**src/rtl/if_fetch_queue.sv**
```systemverilog
// Instruction-fetch engine with a DEPTH-entry {pc, insn} prefetch queue feeding the IF/ID
// register. Issues sequential word addresses on a single-outstanding req/ack bus.
module if_fetch_queue #(
  parameter int unsigned         PC_W         = 30,
  parameter int unsigned         INSN_W       = 32,
  parameter int unsigned         DEPTH        = 4,
  parameter logic [PC_W-1:0]     RESET_VECTOR = '0,
  parameter logic [INSN_W-1:0]   NOP_INSN     = '0
) (
  input  logic                   clk,
  input  logic                   reset,
  output logic                   bus_req,
  output logic [PC_W-1:0]        bus_addr,
  input  logic                   bus_ack,
  input  logic [INSN_W-1:0]      bus_rdata,
  input  logic                   stall,
  input  logic                   flush,
  input  logic [PC_W-1:0]        new_pc,
  input  logic                   br_taken,
  input  logic [PC_W-1:0]        br_addr,
  output logic [PC_W-1:0]        if_pc,
  output logic [INSN_W-1:0]      if_insn,
  output logic                   if_en,
  output logic [$clog2(DEPTH):0] q_count
);

  localparam int unsigned AW = $clog2(DEPTH);
  localparam int unsigned CW = AW + 1;
  localparam logic [CW-1:0] Full = CW'(DEPTH);

  logic [PC_W-1:0]   pc_mem   [DEPTH];
  logic [INSN_W-1:0] insn_mem [DEPTH];

  logic [AW-1:0]     rd_ptr_q, rd_ptr_d, wr_ptr_q, wr_ptr_d;
  logic [CW-1:0]     count_q, count_d;
  logic [PC_W-1:0]   fetch_pc_q, fetch_pc_d;
  logic              req_q, req_d;
  logic [PC_W-1:0]   addr_q, addr_d;
  logic              discard_q, discard_d;
  logic [PC_W-1:0]   if_pc_q, if_pc_d;
  logic [INSN_W-1:0] if_insn_q, if_insn_d;
  logic              if_en_q, if_en_d;

  logic              redirect, ack, push, pop, issue;
  logic [PC_W-1:0]   target;

  always_comb begin
    redirect = flush | br_taken;
    target   = flush ? new_pc : br_addr;
    ack      = req_q & bus_ack;
    push     = ack & ~discard_q & ~redirect;
    pop      = ~redirect & ~stall & (count_q != '0);
  end

  // Queue bookkeeping and fetch address generation.
  always_comb begin
    rd_ptr_d   = rd_ptr_q;
    wr_ptr_d   = wr_ptr_q;
    count_d    = count_q;
    fetch_pc_d = fetch_pc_q;
    discard_d  = discard_q;
    if (redirect) begin
      rd_ptr_d   = '0;
      wr_ptr_d   = '0;
      count_d    = '0;
      fetch_pc_d = target;
      // A request still in flight must complete before the target can be fetched.
      discard_d  = req_q & ~ack;
    end else begin
      if (push) begin
        wr_ptr_d   = wr_ptr_q + AW'(1);
        fetch_pc_d = addr_q + PC_W'(1);
      end
      if (pop) rd_ptr_d = rd_ptr_q + AW'(1);
      count_d = count_q + CW'(push) - CW'(pop);
      if (ack) discard_d = 1'b0;
    end
  end

  // Issue only when the slot for the returning word is guaranteed.
  always_comb begin
    issue  = (~req_q | ack) & ~discard_q & ~redirect & (count_d < Full);
    req_d  = issue | (req_q & ~ack);
    addr_d = issue ? fetch_pc_d : addr_q;
  end

  always_comb begin
    if_pc_d   = if_pc_q;
    if_insn_d = if_insn_q;
    if_en_d   = if_en_q;
    if (flush) begin
      if_pc_d   = new_pc;
      if_insn_d = NOP_INSN;
      if_en_d   = 1'b0;
    end else if (!stall) begin
      if (br_taken) begin
        if_pc_d   = br_addr;
        if_insn_d = NOP_INSN;
        if_en_d   = 1'b0;
      end else if (pop) begin
        if_pc_d   = pc_mem[rd_ptr_q];
        if_insn_d = insn_mem[rd_ptr_q];
        if_en_d   = 1'b1;
      end else begin
        if_insn_d = NOP_INSN;
        if_en_d   = 1'b0;
      end
    end
  end

  always_ff @(posedge clk or negedge reset) begin
    if (!reset) begin
      rd_ptr_q   <= '0;
      wr_ptr_q   <= '0;
      count_q    <= '0;
      fetch_pc_q <= RESET_VECTOR;
      req_q      <= 1'b0;
      addr_q     <= RESET_VECTOR;
      discard_q  <= 1'b0;
      if_pc_q    <= RESET_VECTOR;
      if_insn_q  <= NOP_INSN;
      if_en_q    <= 1'b0;
    end else begin
      rd_ptr_q   <= rd_ptr_d;
      wr_ptr_q   <= wr_ptr_d;
      count_q    <= count_d;
      fetch_pc_q <= fetch_pc_d;
      req_q      <= req_d;
      addr_q     <= addr_d;
      discard_q  <= discard_d;
      if_pc_q    <= if_pc_d;
      if_insn_q  <= if_insn_d;
      if_en_q    <= if_en_d;
    end
  end

  always_ff @(posedge clk) begin
    if (push) begin
      pc_mem[wr_ptr_q]   <= addr_q;
      insn_mem[wr_ptr_q] <= bus_rdata;
    end
  end

  assign bus_req  = req_q;
  assign bus_addr = addr_q;
  assign if_pc    = if_pc_q;
  assign if_insn  = if_insn_q;
  assign if_en    = if_en_q;
  assign q_count  = count_q;

endmodule

```
**config.mk**
```make
export PLATFORM = asap7
export DESIGN_NAME = if_fetch_queue
export DESIGN_NICKNAME = d
export VERILOG_FILES = /design/src/rtl/if_fetch_queue.sv
export SDC_FILE = /design/constraint.sdc
export NUM_CORES = 1
export LEC_CHECK = 0
export ABC_CLOCK_PERIOD_IN_PS = 584
export BUFFER_PORTS_ARGS = -buffer_cell BUFx2_ASAP7_75t_R
export CORE_ASPECT_RATIO = 1.4
export CORE_MARGIN = 1
export CORE_UTILIZATION = 46
export CORNER = TC
export CTS_CLUSTER_SIZE = 12
export DETAILED_ROUTE_END_ITERATION = 7
export PLACE_DENSITY = 0.75
export SETUP_SLACK_MARGIN = 15.0
export SYNTH_ARGS = -nofsm -noshare
export SYNTH_HDL_FRONTEND = slang
export SYNTH_SLANG_ARGS = --single-unit
export TNS_END_PERCENT = 5
```
**constraint.sdc**
```tcl
# times in ps, capacitances in fF
create_clock -name clk -period 584 [get_ports clk]
set_input_delay 87.6 -clock clk [delete_from_list [all_inputs] [get_ports clk]]
set_output_delay 87.6 -clock clk [all_outputs]
set_load 1 [all_outputs]
```
=== Word level (Yosys, flattened, before mapping) ===
Memories as Yosys holds them, arrays and structs flattened.
Cells that the tools add are included.
Widths: inputs -> output; s select.

* Memories kept: 2
* Logic and storage cells: 66
* Bits of input ports: 98
* Bits in registers: 132
* Output and inout bits: 97
* Memory bits (writable): 248

{| class="wikitable"
|+ Memory list
! memory !! depth !! width !! read ports !! clocked after Yosys merged registers in !! write ports !! line !! text
|-
| insn_mem || 4 || 32 || 1 || 0 || 1 || 32 || <nowiki>logic [INSN_W-1:0] insn_mem [DEPTH];</nowiki>
|-
| pc_mem || 4 || 30 || 1 || 0 || 1 || 31 || <nowiki>logic [PC_W-1:0] pc_mem [DEPTH];</nowiki>
|}

* $add $sub $neg: 5
* Bitwise logic cells: 17
* Multiplexer cells: 24
* Eq/ne operators: 1
* Reduce and logical (&&, ||, !) cells: 6
* $lt $le $gt $ge: 1

{| class="wikitable"
|+ Operator list
! operator !! count
|-
| $mux 30 || 7
|-
| $mux 32 || 4
|-
| $add 30x1->30 const B || 1
|-
| $and 1x1->1 || 9
|-
| $mux 1 || 8
|-
| $mux 2 || 4
|-
| $reduce_bool 2->1 || 3
|-
| $reduce_bool 3->1 || 2
|-
| $not 1->1 || 5
|-
| $add 2x1->2 const B || 2
|-
| $add 3x1->3 || 1
|-
| $lt 3x3->1 const B || 1
|-
| $mux 3 || 1
|-
| $or 1x1->1 || 3
|-
| $sub 3x1->3 || 1
|-
| $ne 2x1->1 const B || 1
|-
| $reduce_and 2->1 || 1
|}

=== Depth between registers and ports, before layout ===
Gate-level depths: netlist of the first run.

* Depth after elaboration: 9
* Gate-level depth with buffers: 14
* Gate-level depth less buffers: 10

=== Least setup slack after synthesis of the first run ===
No wires, ideal clock.

* Path kind: in2reg
* Start: input flush
* End: register addr_q[6] (netlist: bus_addr[6])
* Library setup time: 18.9 ps
* Stages: 14
* Data required time: 565.1 ps
* Path buffers: 5
* Data arrival time: 492.6 ps
* Setup slack: 72.5 ps
* Cell sequence: NOR2x1 -> AND4x1 -> BUFx2 -> BUFx2 -> BUFx2 -> NOR2x1 -> FAx1 -> XNOR2x2 -> AND3x1 -> OAI21x1 -> BUFx2 -> BUFx2 -> NAND2x1 -> OA21x2

* Longest elaborated chain between the ends: 8
* Elaborated cells on any way between the ends: 14
* Classes of those cells: add/sub (2); order compare (1); mux (4); bitwise (7)

{| class="wikitable"
|+ RTL lines
! element !! line !! text
|-
| start: declaration || 17 || <nowiki>input logic flush,</nowiki>
|-
| $or 1x1->1 || 48 || <nowiki>redirect = flush | br_taken;</nowiki>
|-
| $not 1->1 || 51, 52, 82 ||
|-
| $and 1x1->1, on equally long branches || 51, 52 ||
|-
| $add 3x1->3 or $and 1x1->1 (tied branches) || 75, 52 ||
|-
| $sub 3x1->3 || 75 || <nowiki>count_d = count_q + CW'(push) - CW'(pop);</nowiki>
|-
| $mux 3 || 62 || <nowiki>if (redirect) begin</nowiki>
|-
| $lt 3x3->1 || 82 || <nowiki>issue = (~req_q | ack) & ~discard_q & ~redirect & (count_d < Full);</nowiki>
|-
| $and 1x1->1 || 82 ||
|-
| end signal: assignment || 129 || <nowiki>addr_q <= addr_d;</nowiki>
|-
| end: declaration || 38 || <nowiki>logic [PC_W-1:0] addr_q, addr_d;</nowiki>
|}

Several ways; a longest one is shown, not always the timed one.
A chain may end at the register's enable or synchronous reset.

=== Worst setup path in the final report of the first run ===
* Start: register count_q[1] (netlist: q_count[1])
* End: register addr_q[19] (netlist: bus_addr[19])

* Longest elaborated chain between the ends: 6
* Elaborated cells on any way between the ends: 7
* Classes of those cells: add/sub (2); order compare (1); mux (1); bitwise (2); reduce/logical (1)

{| class="wikitable"
|+ RTL lines
! element !! line !! text
|-
| start: declaration || 35 || <nowiki>logic [CW-1:0] count_q, count_d;</nowiki>
|-
| start signal: assignment || 126 || <nowiki>count_q <= count_d;</nowiki>
|-
| branches (longest 2 deep; another with $add 3x1->3) || n/a ||
|-
| $sub 3x1->3 * || 75 ||
|-
| $mux 3 * || 62 ||
|-
| $lt 3x3->1 * || 82 ||
|-
| $and 1x1->1 * || 82 ||
|}

Mark *: on every way between the ends.

==> impl_metrics.ini, run 1 <==
[run_status]
status = finished, final reports clean

[cts]
cts_hold_buf = 0
ctsResizeCount = 0
cts_max_path_buffers = 3
cts.sinks = 380
cts_buffers = 37
clk_pin_slew_ps = 13
h-tree-depth = 2
insertion_delay_ps = 92
cts_tree = done
postCtsSetupBuffers = 0
cts-root-buf = BUFx8

[pwr]
power_mw = 2.23
vdd_drop_max_uv = 3390
powerDensity_nw_per_um2 = 7670
leakagePower_nw = 245

[routing]
vias_per_cell = 7.56
m4_length_um = 710
drt-m2-wl_mm = 2.08
first_iter_violations = 368
drcViolationCount = 0
drt_pre_antenna_iters = 6
ant_nets = 0
dr_total_vias = 18000
dr_wl_m3_mm = 3.02
routed_wl_mm = 5.96
wl_per_cell_um = 2.51

[hold_path]
worstHoldPathType = in2async

[timing]
rsz0062_at_grt = false
timing.setup.tns_ps = 0
finalHoldViolCount = 0
slew_headroom_pct = 18.0
fin_skew_ps = 9.52
setup_violations = 0
drv_slew = 0
period_share_pct = 76.4
clock.fmax_ghz = 2.24
period_needed_ps = 446
worst_pin_slew_ps = 263

[layout]
finalNetCount = 2243
design_area_um2 = 290
n_antenna_cell = 0
synthToLayoutAreaGrowth_pct = 12.4
drive_gt1_share_pct = 32.6

[critical_path]
slowest_delay_ps = 65
worstSetupPathType = reg2reg
path_cells = AND3x1, OR3x1, XNOR2x2, OR2x2, FAx1, XNOR2x2, AND3x1, OAI21x1, BUFx3, NAND2x1, OA211x2
worst-path-max-fanout = 14
crit_slowest_cell = DFFASRHQNx1
crit_arrival_ps = 516
crit_required_ps = 653
start_kind = flop
cp-end-kind = flop

[die]
num_rows = 103
start_util_pct = 46.5
dieArea_um2 = 661
die_w_um = 22.0
ios = 195
core_um2 = 556
die_h_um = 30.0

[logic_synthesis]
ys.warnings.count = 1
avgSynthCellArea_um2 = 0.136
synth_cell_type_count = 34
syn_area_um2 = 258
ys_seq_elements = 380
synthCells = 1898
seq_area_frac_synth_pct = 47.4

[global_route]
grt_use_total_pct = 10.7
grt_start_max_net_pins = 161
overflow = 0
grt_pass1_wl_mm = 9.02
grt_pass1_vias = 16300

[placed_design]
postPlaceCellArea_um2 = 276
port_buffers = 194
dpl.hpwl_mm = 3.77
gp_congestion = 0.563

[job]
cap_violations = 0
## logic make-up after synthesis
| family | Yosys count | synth area share (%) |
|---|---|---|
| xor+xnor | 22 | 1.38 |
| compound gates | 600 | 24.0 |
| simple gates | 597 | 20.4 |
| fa+ha+maj | 1 | 0.0791 |
| flops | 380 | 47.4 |
| buf+inv | 297 | 6.76 |
| other cells | 1 | 0.0169 |
## layout by cell type, fill, tap and decap left out, drive strengths merged
master	count
AOI21	67
FA	1
DFFASRHQN	132
OA211	66
AOI211	12
AO32	32
XNOR2	22
NOR2	109
NOR3	1
INV	150
AOI22	6
OR4	5
BUF	287
OA21	168
AND4	1
DFFHQN	248
NAND2	189
TIEHI	132
AO22	1
AND2	122
OR5	3
OAI21	14
AO221	4
AND3	65
CKINVDC	1
OR3	62
NAND3	2
OR2	38
AO21	230
## layer usage
| metal | vias to the layer above | global-route usage (%) |
|---|---|---|
| M2 | 10000 | 23.7 |
| M4 | 126 | 3.41 |
| M5 | 4 | 2.02 |
| M3 | 1153 | 22.9 |
| M7 | - | 0 |
| M1 | 6682 | - |
| M6 | 0 | 0 |
## final cells by class
cell class / instances / area, um^2
multi-input cells: 1220 / 118
clock buffers: 63 / 13.3
flip-flops and latches: 380 / 122
fillers: 2716 / 265
inverters: 149 / 6.58
clock inverters: 2 / 0.452
repair buffers: 224 / 17.5
well taps: 206 / 6.01
tie cells: 132 / 5.77
## path summary, 6_finish.rpt
check / start / slack [ps] / to / depth (start not counted)
hold reg to reg: if_pc[17] / 57 / if_pc[17] / 1
setup / recovery: q_count[1] / 138 / bus_addr[19] / 11
max in group asynchronous: reset / 430 / if_pc[25] / 2
min in group clk: bus_rdata[3] / 22 / insn_mem[2][3] / 2
hold / removal: reset / 16 / fetch_pc_q[5] / 1
setup reg to reg: q_count[1] / 138 / bus_addr[19] / 11
## synth_stat cells
cell type	n	area share, %
OA211x2	66	3.0
OR3x1	61	2.1
AOI21x1	67	3.0
OR2x2	38	1.3
FAx1	1	0.079
AO21x2	2	0.079
NAND3x1	2	0.12
AO32x1	32	1.4
DFFHQNx1	248	28
BUFx2	145	4.1
BUFx3	1	0.034
OAI21x1	14	0.63
BUFx4f	1	0.045
AND3x1	65	2.2
OR3x2	1	0.040
AOI211x1	12	0.81
INVx1	149	2.5
NAND2x1	189	6.4
AO221x1	4	0.23
NOR3x1	1	0.062
DFFASRHQNx1	132	19
AO22x1	1	0.051
TIEHIx1	1	0.017
NOR2x1	109	3.7
AND4x1	1	0.040
BUFx6f	1	0.056
OR4x1	5	0.20
AOI22x1	6	0.34
XNOR2x2	19	1.2
XNOR2x1	3	0.20
AO21x1	228	7.7
OA21x2	168	6.6
OR5x1	3	0.14
AND2x2	122	4.1
## worst max-delay path, delay by kind of cell, from the launching register on
kind | cells | cell delay [ps]
compound gates | 2 | 66
xor+xnor | 2 | 77
fa+ha+maj | 1 | 23
buf+inv | 1 | 47
flops | 1 | 65
simple gates | 5 | 140
## metrics by stage
stage	worst slack [ps]	hold slack, ps	utilization (%)	instances
6_report	138	16.0	52.2	2376
5_1_grt	126	16.3	52.2	2376
4_1_cts	139	16.6	52.2	2376
3_5_place_dp	86.2	57.8	49.8	2311
3_3_place_gp	86.1	58.5	49.8	2311
2_1_floorplan	72.5	56.1	-	2029
## power breakdown
part           switching [mW]  internal [mW]
clock                   0.304          0.458
combinational           0.210          0.291
sequential             0.0871          0.875
total                   0.602           1.62
## sequential cells by signal, indices dropped and copies added (netlist names)
name / count
bus_req: 1
fetch_pc_q: 30
wr_ptr_q: 2
q_count: 3
if_en: 1
rd_ptr_q: 2
pc_mem: 120
if_pc: 30
bus_addr: 30
if_insn: 32
insn_mem: 128
discard_q: 1
Power figures use the tool's default switching activity.
==> inputs of run 2 (changes only) <==
--- a/config.mk
+++ b/config.mk
@@ -5,7 +5,7 @@
 export SDC_FILE = /design/constraint.sdc
 export NUM_CORES = 1
 export LEC_CHECK = 0
-export ABC_CLOCK_PERIOD_IN_PS = 584
+export ABC_CLOCK_PERIOD_IN_PS = 405
 export BUFFER_PORTS_ARGS = -buffer_cell BUFx2_ASAP7_75t_R
 export CORE_ASPECT_RATIO = 1.4
 export CORE_MARGIN = 1
@@ -13,7 +13,7 @@
 export CORNER = TC
 export CTS_CLUSTER_SIZE = 12
 export DETAILED_ROUTE_END_ITERATION = 7
-export PLACE_DENSITY = 0.75
+export PLACE_DENSITY = 0.78
 export SETUP_SLACK_MARGIN = 15.0
 export SYNTH_ARGS = -nofsm -noshare
 export SYNTH_HDL_FRONTEND = slang
==> constraint.sdc (replaced) <==
# times in ps, capacitances in fF
create_clock -name clk -period 405 [get_ports clk]
set_input_delay 60.75 -clock clk [delete_from_list [all_inputs] [get_ports clk]]
set_output_delay 60.75 -clock clk [all_outputs]
set_load 1 [all_outputs]
==> run 2 against run 1 <==
  * Non-clock buffer count is 75 higher
  * Total power increased by 46%
  * Utilization is 1.4 points higher
  * Sequential share of layout area down 1.1 points
  * Cell count grew 3.3%
  * Global-route usage up 0.18 points
  * Via count grew 2.9%
  * Setup slack got worse by 130 ps
  * Sequential cell count did not move
  * Maximum frequency rose by 13%
  * Die area is the same
  * Critical path type unchanged
  * Largest cell class unchanged
==> impl_metrics.ini, run 2 (synthesis results as in run 1) <==
[critical_path]
worst-path-max-fanout = 8
worstSetupPathType = reg2reg
start_kind = flop
crit_required_ps = 478
crit_arrival_ps = 467
path_cells = AND3x1, OR3x1, XNOR2x2, OR2x2, FAx1, XNOR2x2, AND3x4, OAI21x1, BUFx3, AND2x2, AO21x2
cp-end-kind = flop
r2r_setup_slack_ps = 11
worst-path-buf-inv = 1
crit_top_cell = XNOR2x2
crit_path_start = q_count[1]
r2r_cells = 11
crit_slowest_cell = DFFASRHQNx1
rr_endpoint = bus_addr[29]
slowest_delay_ps = 60
path_delay_family = simple AND/OR/NAND/NOR gates
reg2reg_from = q_count[1]

[global_route]
grt_start_max_net_pins = 112
grt_use_total_pct = 10.9
overflow = 0
grt_pass1_wl_mm = 9.26
grt_pass1_vias = 17100

[layout]
synthToLayoutAreaGrowth_pct = 15.5
largest_reg_flops = 128
finalNetCount = 2318
design_area_um2 = 298
drive_gt1_share_pct = 35.1
final_common_cell = BUFx2
largest_register = insn_mem
n_antenna_cell = 0
mostFrequentLayoutCells = 255 x BUFx2, 248 x DFFHQNx1, 228 x AO21x1, 189 x NAND2x1, 168 x OA21x2

[placed_design]
gp_congestion = 0.557
post-place-ws_ps = -41.2
dpl.hpwl_mm = 3.90
port_buffers = 194
postPlaceCellArea_um2 = 280

[timing]
finalHoldViolCount = 0
period_needed_ps = 394
rsz0062_at_grt = true
timing.hold.ws_ps = 7.79
worst_pin_slew_ps = 205
timing.setup.tns_ps = 0
slew_headroom_pct = 35.9
period_share_pct = 97.3
fin_ws_ps = 11.0
drv_slew = 0
setup_violations = 0
clock.fmax_ghz = 2.54
fin_skew_ps = 9.70

[cts]
cts_max_path_buffers = 3
cts_buffers = 37
h-tree-depth = 2
cts.sinks = 380
cts-root-buf = BUFx8
cts_tree = done
insertion_delay_ps = 93
clk_pin_slew_ps = 12

[routing]
ant_nets = 0
vias_per_cell = 7.53
dr_total_vias = 18500
drt_pre_antenna_iters = 4
routed_wl_mm = 6.04
drcViolationCount = 0
wl_per_cell_um = 2.46
first_iter_violations = 457

[hold_path]
worstHoldPathType = in2async

[job]
cap_violations = 0

[run_status]
status = finished, final reports clean

[pwr]
leakagePower_nw = 258
vdd_drop_max_uv = 4070
powerDensity_nw_per_um2 = 10900
power_mw = 3.25

[die]
core_um2 = 556
start_util_pct = 46.5
ios = 195
die_w_um = 22.0
dieArea_um2 = 661
num_rows = 103
die_h_um = 30.0
[run 2: changes by cell type in the layout (fill, tap and decap cells not counted), moves of 3 or more]
cell | previous run | this run
BUFx2 | 218 | 255
AND2x4 | 0 | 3
BUFx6f | 8 | 22
BUFx3 | 20 | 45
AND2x2 | 122 | 119
[run 2: cell type report]
type / instances / area (um^2)
fill: 2700 / 258
sequential: 380 / 122
multi-input combinational: 1220 / 119
timing repair buffer: 299 / 24.7
clock buffer: 66 / 13.7
inverter: 149 / 6.59
tap: 206 / 6.01
tie: 132 / 5.77
clock inverter: 2 / 0.219
[run 2: worst max path at each step]
stage | end | cells after the start
final | bus_addr[29] | 11
after global routing | bus_addr[29] | 11
after CTS | bus_addr[29] | 11
after detailed placement | bus_addr[29] | 12
after global placement | bus_addr[19] | 12
after floorplan | bus_addr[28] | 12
[run 2: metrics by stage]
step,util (%),std cells
after floorplan,-,2029
after global placement,50.5,2341
after detailed placement,50.5,2341
after CTS,53.6,2453
after global routing,53.7,2454
final,53.7,2454
[run 2: worst register-to-register path, stage by stage, from the launching register on]
cell         delay, ps
DFFASRHQNx1         60
AND3x1              23
OR3x1               35
XNOR2x2             31
OR2x2               25
FAx1                25
XNOR2x2             45
AND3x4              26
OAI21x1             24
BUFx3               41
AND2x2              23
AO21x2              16
[run 2: timing repair]
action                                  in CTS  in global routing
endpoints found under the setup margin      24                 28
endpoints found under the hold margin      146                  0
setup buffers                                6                  1
hold buffers                                35                  0
gates cloned                                 3                  0
pin swaps                                    6                  0
gates resized for setup                      5                  0
[run 2: metal layers]
metal	vias up	global-route usage [%]	wire, um
M1	6833	-	-
M2	10300	23.6	2010
M5	2	2.38	165
M7	-	0	0
M6	0	0	1
M4	149	2.76	714
M3	1219	24.0	3140
[run 2: power breakdown]
group,switching [mW],leakage (nW),internal (mW)
Sequential,0.122,76.7,1.26
Clock,0.441,20.7,0.680
Combinational,0.314,161,0.436
Total,0.877,258,2.38
==> inputs of run 3 (changes only) <==
--- a/config.mk
+++ b/config.mk
@@ -5,7 +5,7 @@
 export SDC_FILE = /design/constraint.sdc
 export NUM_CORES = 1
 export LEC_CHECK = 0
-export ABC_CLOCK_PERIOD_IN_PS = 405
+export ABC_CLOCK_PERIOD_IN_PS = 335
 export BUFFER_PORTS_ARGS = -buffer_cell BUFx2_ASAP7_75t_R
 export CORE_ASPECT_RATIO = 1.4
 export CORE_MARGIN = 1
==> constraint.sdc (replaced) <==
# times in ps, capacitances in fF
create_clock -name clk -period 335 [get_ports clk]
set_input_delay 50.25 -clock clk [delete_from_list [all_inputs] [get_ports clk]]
set_output_delay 50.25 -clock clk [all_outputs]
set_load 1 [all_outputs]
==> run 3 against run 2 <==
  * The run now ends with negative setup slack unresolved
  * Maximum frequency rose by 0.97%
  * Utilization rose by 2.7 points
  * First-iteration DRC count fell by 9.2%
  * Setup slack got worse by 66 ps
  * Sequential share of layout area fell by 2.0 points
  * Sequential power rose by 20%
  * Sequential cell count did not move
  * Cell area rose by 5.1%
  * Die area did not move
  * Critical path type unchanged
  * Critical endpoint is now bus_addr[19]
  * Highest routed layer is now M5
==> impl_metrics.ini, run 3 (synthesis results as in run 1) <==
[timing]
fin_ws_ps = -55.2
timing.setup.tns_ps = -1451
slew_headroom_pct = 32.1
worst_pin_slew_ps = 217
finalHoldViolCount = 0
rsz0062_at_grt = true
period_share_pct = 116
setup_violations = 31
fin_skew_ps = 10.3
clock.fmax_ghz = 2.56
period_needed_ps = 390
timing.hold.ws_ps = 5.28
drv_slew = 0

[critical_path]
cp-end-kind = flop
crit_arrival_ps = 460
crit_slowest_cell = DFFASRHQNx1
crit_top_cell = XNOR2x2
crit_required_ps = 404
start_kind = flop
worst-path-max-fanout = 7
path_delay_family = simple AND/OR/NAND/NOR gates
slowest_delay_ps = 60
worstSetupPathType = reg2reg
path_cells = INVx1, OR4x1, XNOR2x2, OR2x2, FAx1, XNOR2x2, AND3x4, OAI21x1, BUFx6f, NAND2x1, OA211x2
worst-path-buf-inv = 2

[pwr]
leakagePower_nw = 287
power_mw = 3.96
powerDensity_nw_per_um2 = 12700
p_seq_share_pct = 41.8
power.switching_mw = 1.09
comb_power_share_pct = 24.9
sw_frac_of_total_pct = 27.5
vdd_drop_max_uv = 5060
clock_power_share_pct = 33.3
p_int_mw = 2.88

[cts]
cts.sinks = 380
cts_buffers = 37
insertion_delay_ps = 94
clk_pin_slew_ps = 12
cts_max_path_buffers = 3
cts-root-buf = BUFx8
h-tree-depth = 2
cts_tree = done

[die]
core_um2 = 556
die_w_um = 22.0
num_rows = 103
die_h_um = 30.0
dieArea_um2 = 661
ios = 195
start_util_pct = 46.5

[global_route]
grt_pass1_wl_mm = 9.36
grt_start_max_net_pins = 70
gr-usage-m2_pct = 24.0
grt_use_m3_pct = 24.5
overflow = 0
grt_use_total_pct = 11.0
m4_usage_pct = 2.91
busiest_layer = M3
grt_pass1_vias = 17500

[routing]
dr_total_vias = 19200
drcViolationCount = 0
vias_per_cell = 7.44
drt_pre_antenna_iters = 4
drt-m2-wl_mm = 1.99
ant_nets = 0
m4_length_um = 782
wl_per_cell_um = 2.42
first_iter_violations = 415
routed_wl_mm = 6.23
dr_wl_m3_mm = 3.30

[layout]
final_common_cell = BUFx2
mostFrequentLayoutCells = 296 x BUFx2, 248 x DFFHQNx1, 228 x AO21x1, 187 x NAND2x1, 169 x OA21x2
largest_reg_flops = 128
drive_gt1_share_pct = 40.1
largest_register = insn_mem
n_antenna_cell = 0
stdcell_count = 2575
design_area_um2 = 313
fin_util_pct = 56.4
finalNetCount = 2443
synthToLayoutAreaGrowth_pct = 21.4

[placed_design]
port_buffers = 194
gp_congestion = 0.572
dpl.hpwl_mm = 4.19
post-place-ws_ps = -81.7
placedCellCount = 2422
postPlaceCellArea_um2 = 289

[run_status]
violations = negative setup slack
status = finished, violations left

[hold_path]
worstHoldPathType = in2reg

[job]
cap_violations = 0
-- run 3: worst min-delay path, stage by stage --
cell	delay (ps)
BUFx2	15
BUFx2	22
AO21x1	22
-- run 3: layer usage --
metal | vias up | share of wire, %
M5 | 0 | 2.6
M7 | - | 0
M4 | 141 | 13
M3 | 1406 | 53
M6 | 0 | 0
M1 | 7084 | -
M2 | 10500 | 32
-- run 3: worst paths after layout --
| kind | endpoint | startpoint | cells after the start | slack [ps] |
|---|---|---|---|---|
| max in group asynchronous | if_pc[26] | reset | 3 | 281 |
| hold reg to reg | if_pc[23] | if_pc[23] | 1 | 58 |
| hold / removal | insn_mem[3][23] | bus_rdata[23] | 3 | 5 |
| min in group asynchronous | q_count[1] | reset | 3 | 6 |
| setup / recovery | bus_addr[19] | discard_q | 11 | -55 |
| setup reg to reg | bus_addr[19] | discard_q | 11 | -55 |
-- run 3: power groups by stage --
stage	registers (mW)	logic [mW]	clock network, mW
floorplan	1.68	0.735	0
global placement	1.68	0.940	0
detailed placement	1.68	0.950	0
CTS	1.65	0.973	1.32
global route	1.67	1.03	1.37
finish	1.66	0.987	1.32
-- run 3: final cells by class --
type	count	area, um^2
clock buffers	60	12.8
clock inverters	4	0.802
fillers	2556	242
inverters	149	6.59
multi-input cells	1222	121
flip-flops and latches	380	122
well taps	206	6.01
tie cells	132	5.77
repair buffers	422	37.8
-- run 3: timing repair --
action / 4_1_cts / 5_1_grt
pin swaps: 7 / 13
hold buffers: 77 / 3
gates resized for setup: 7 / 64
endpoints found under the hold margin: 150 / 5
setup buffers: 3 / 1
cloned: 0 / 5
setup endpoints to repair: 186 / 216
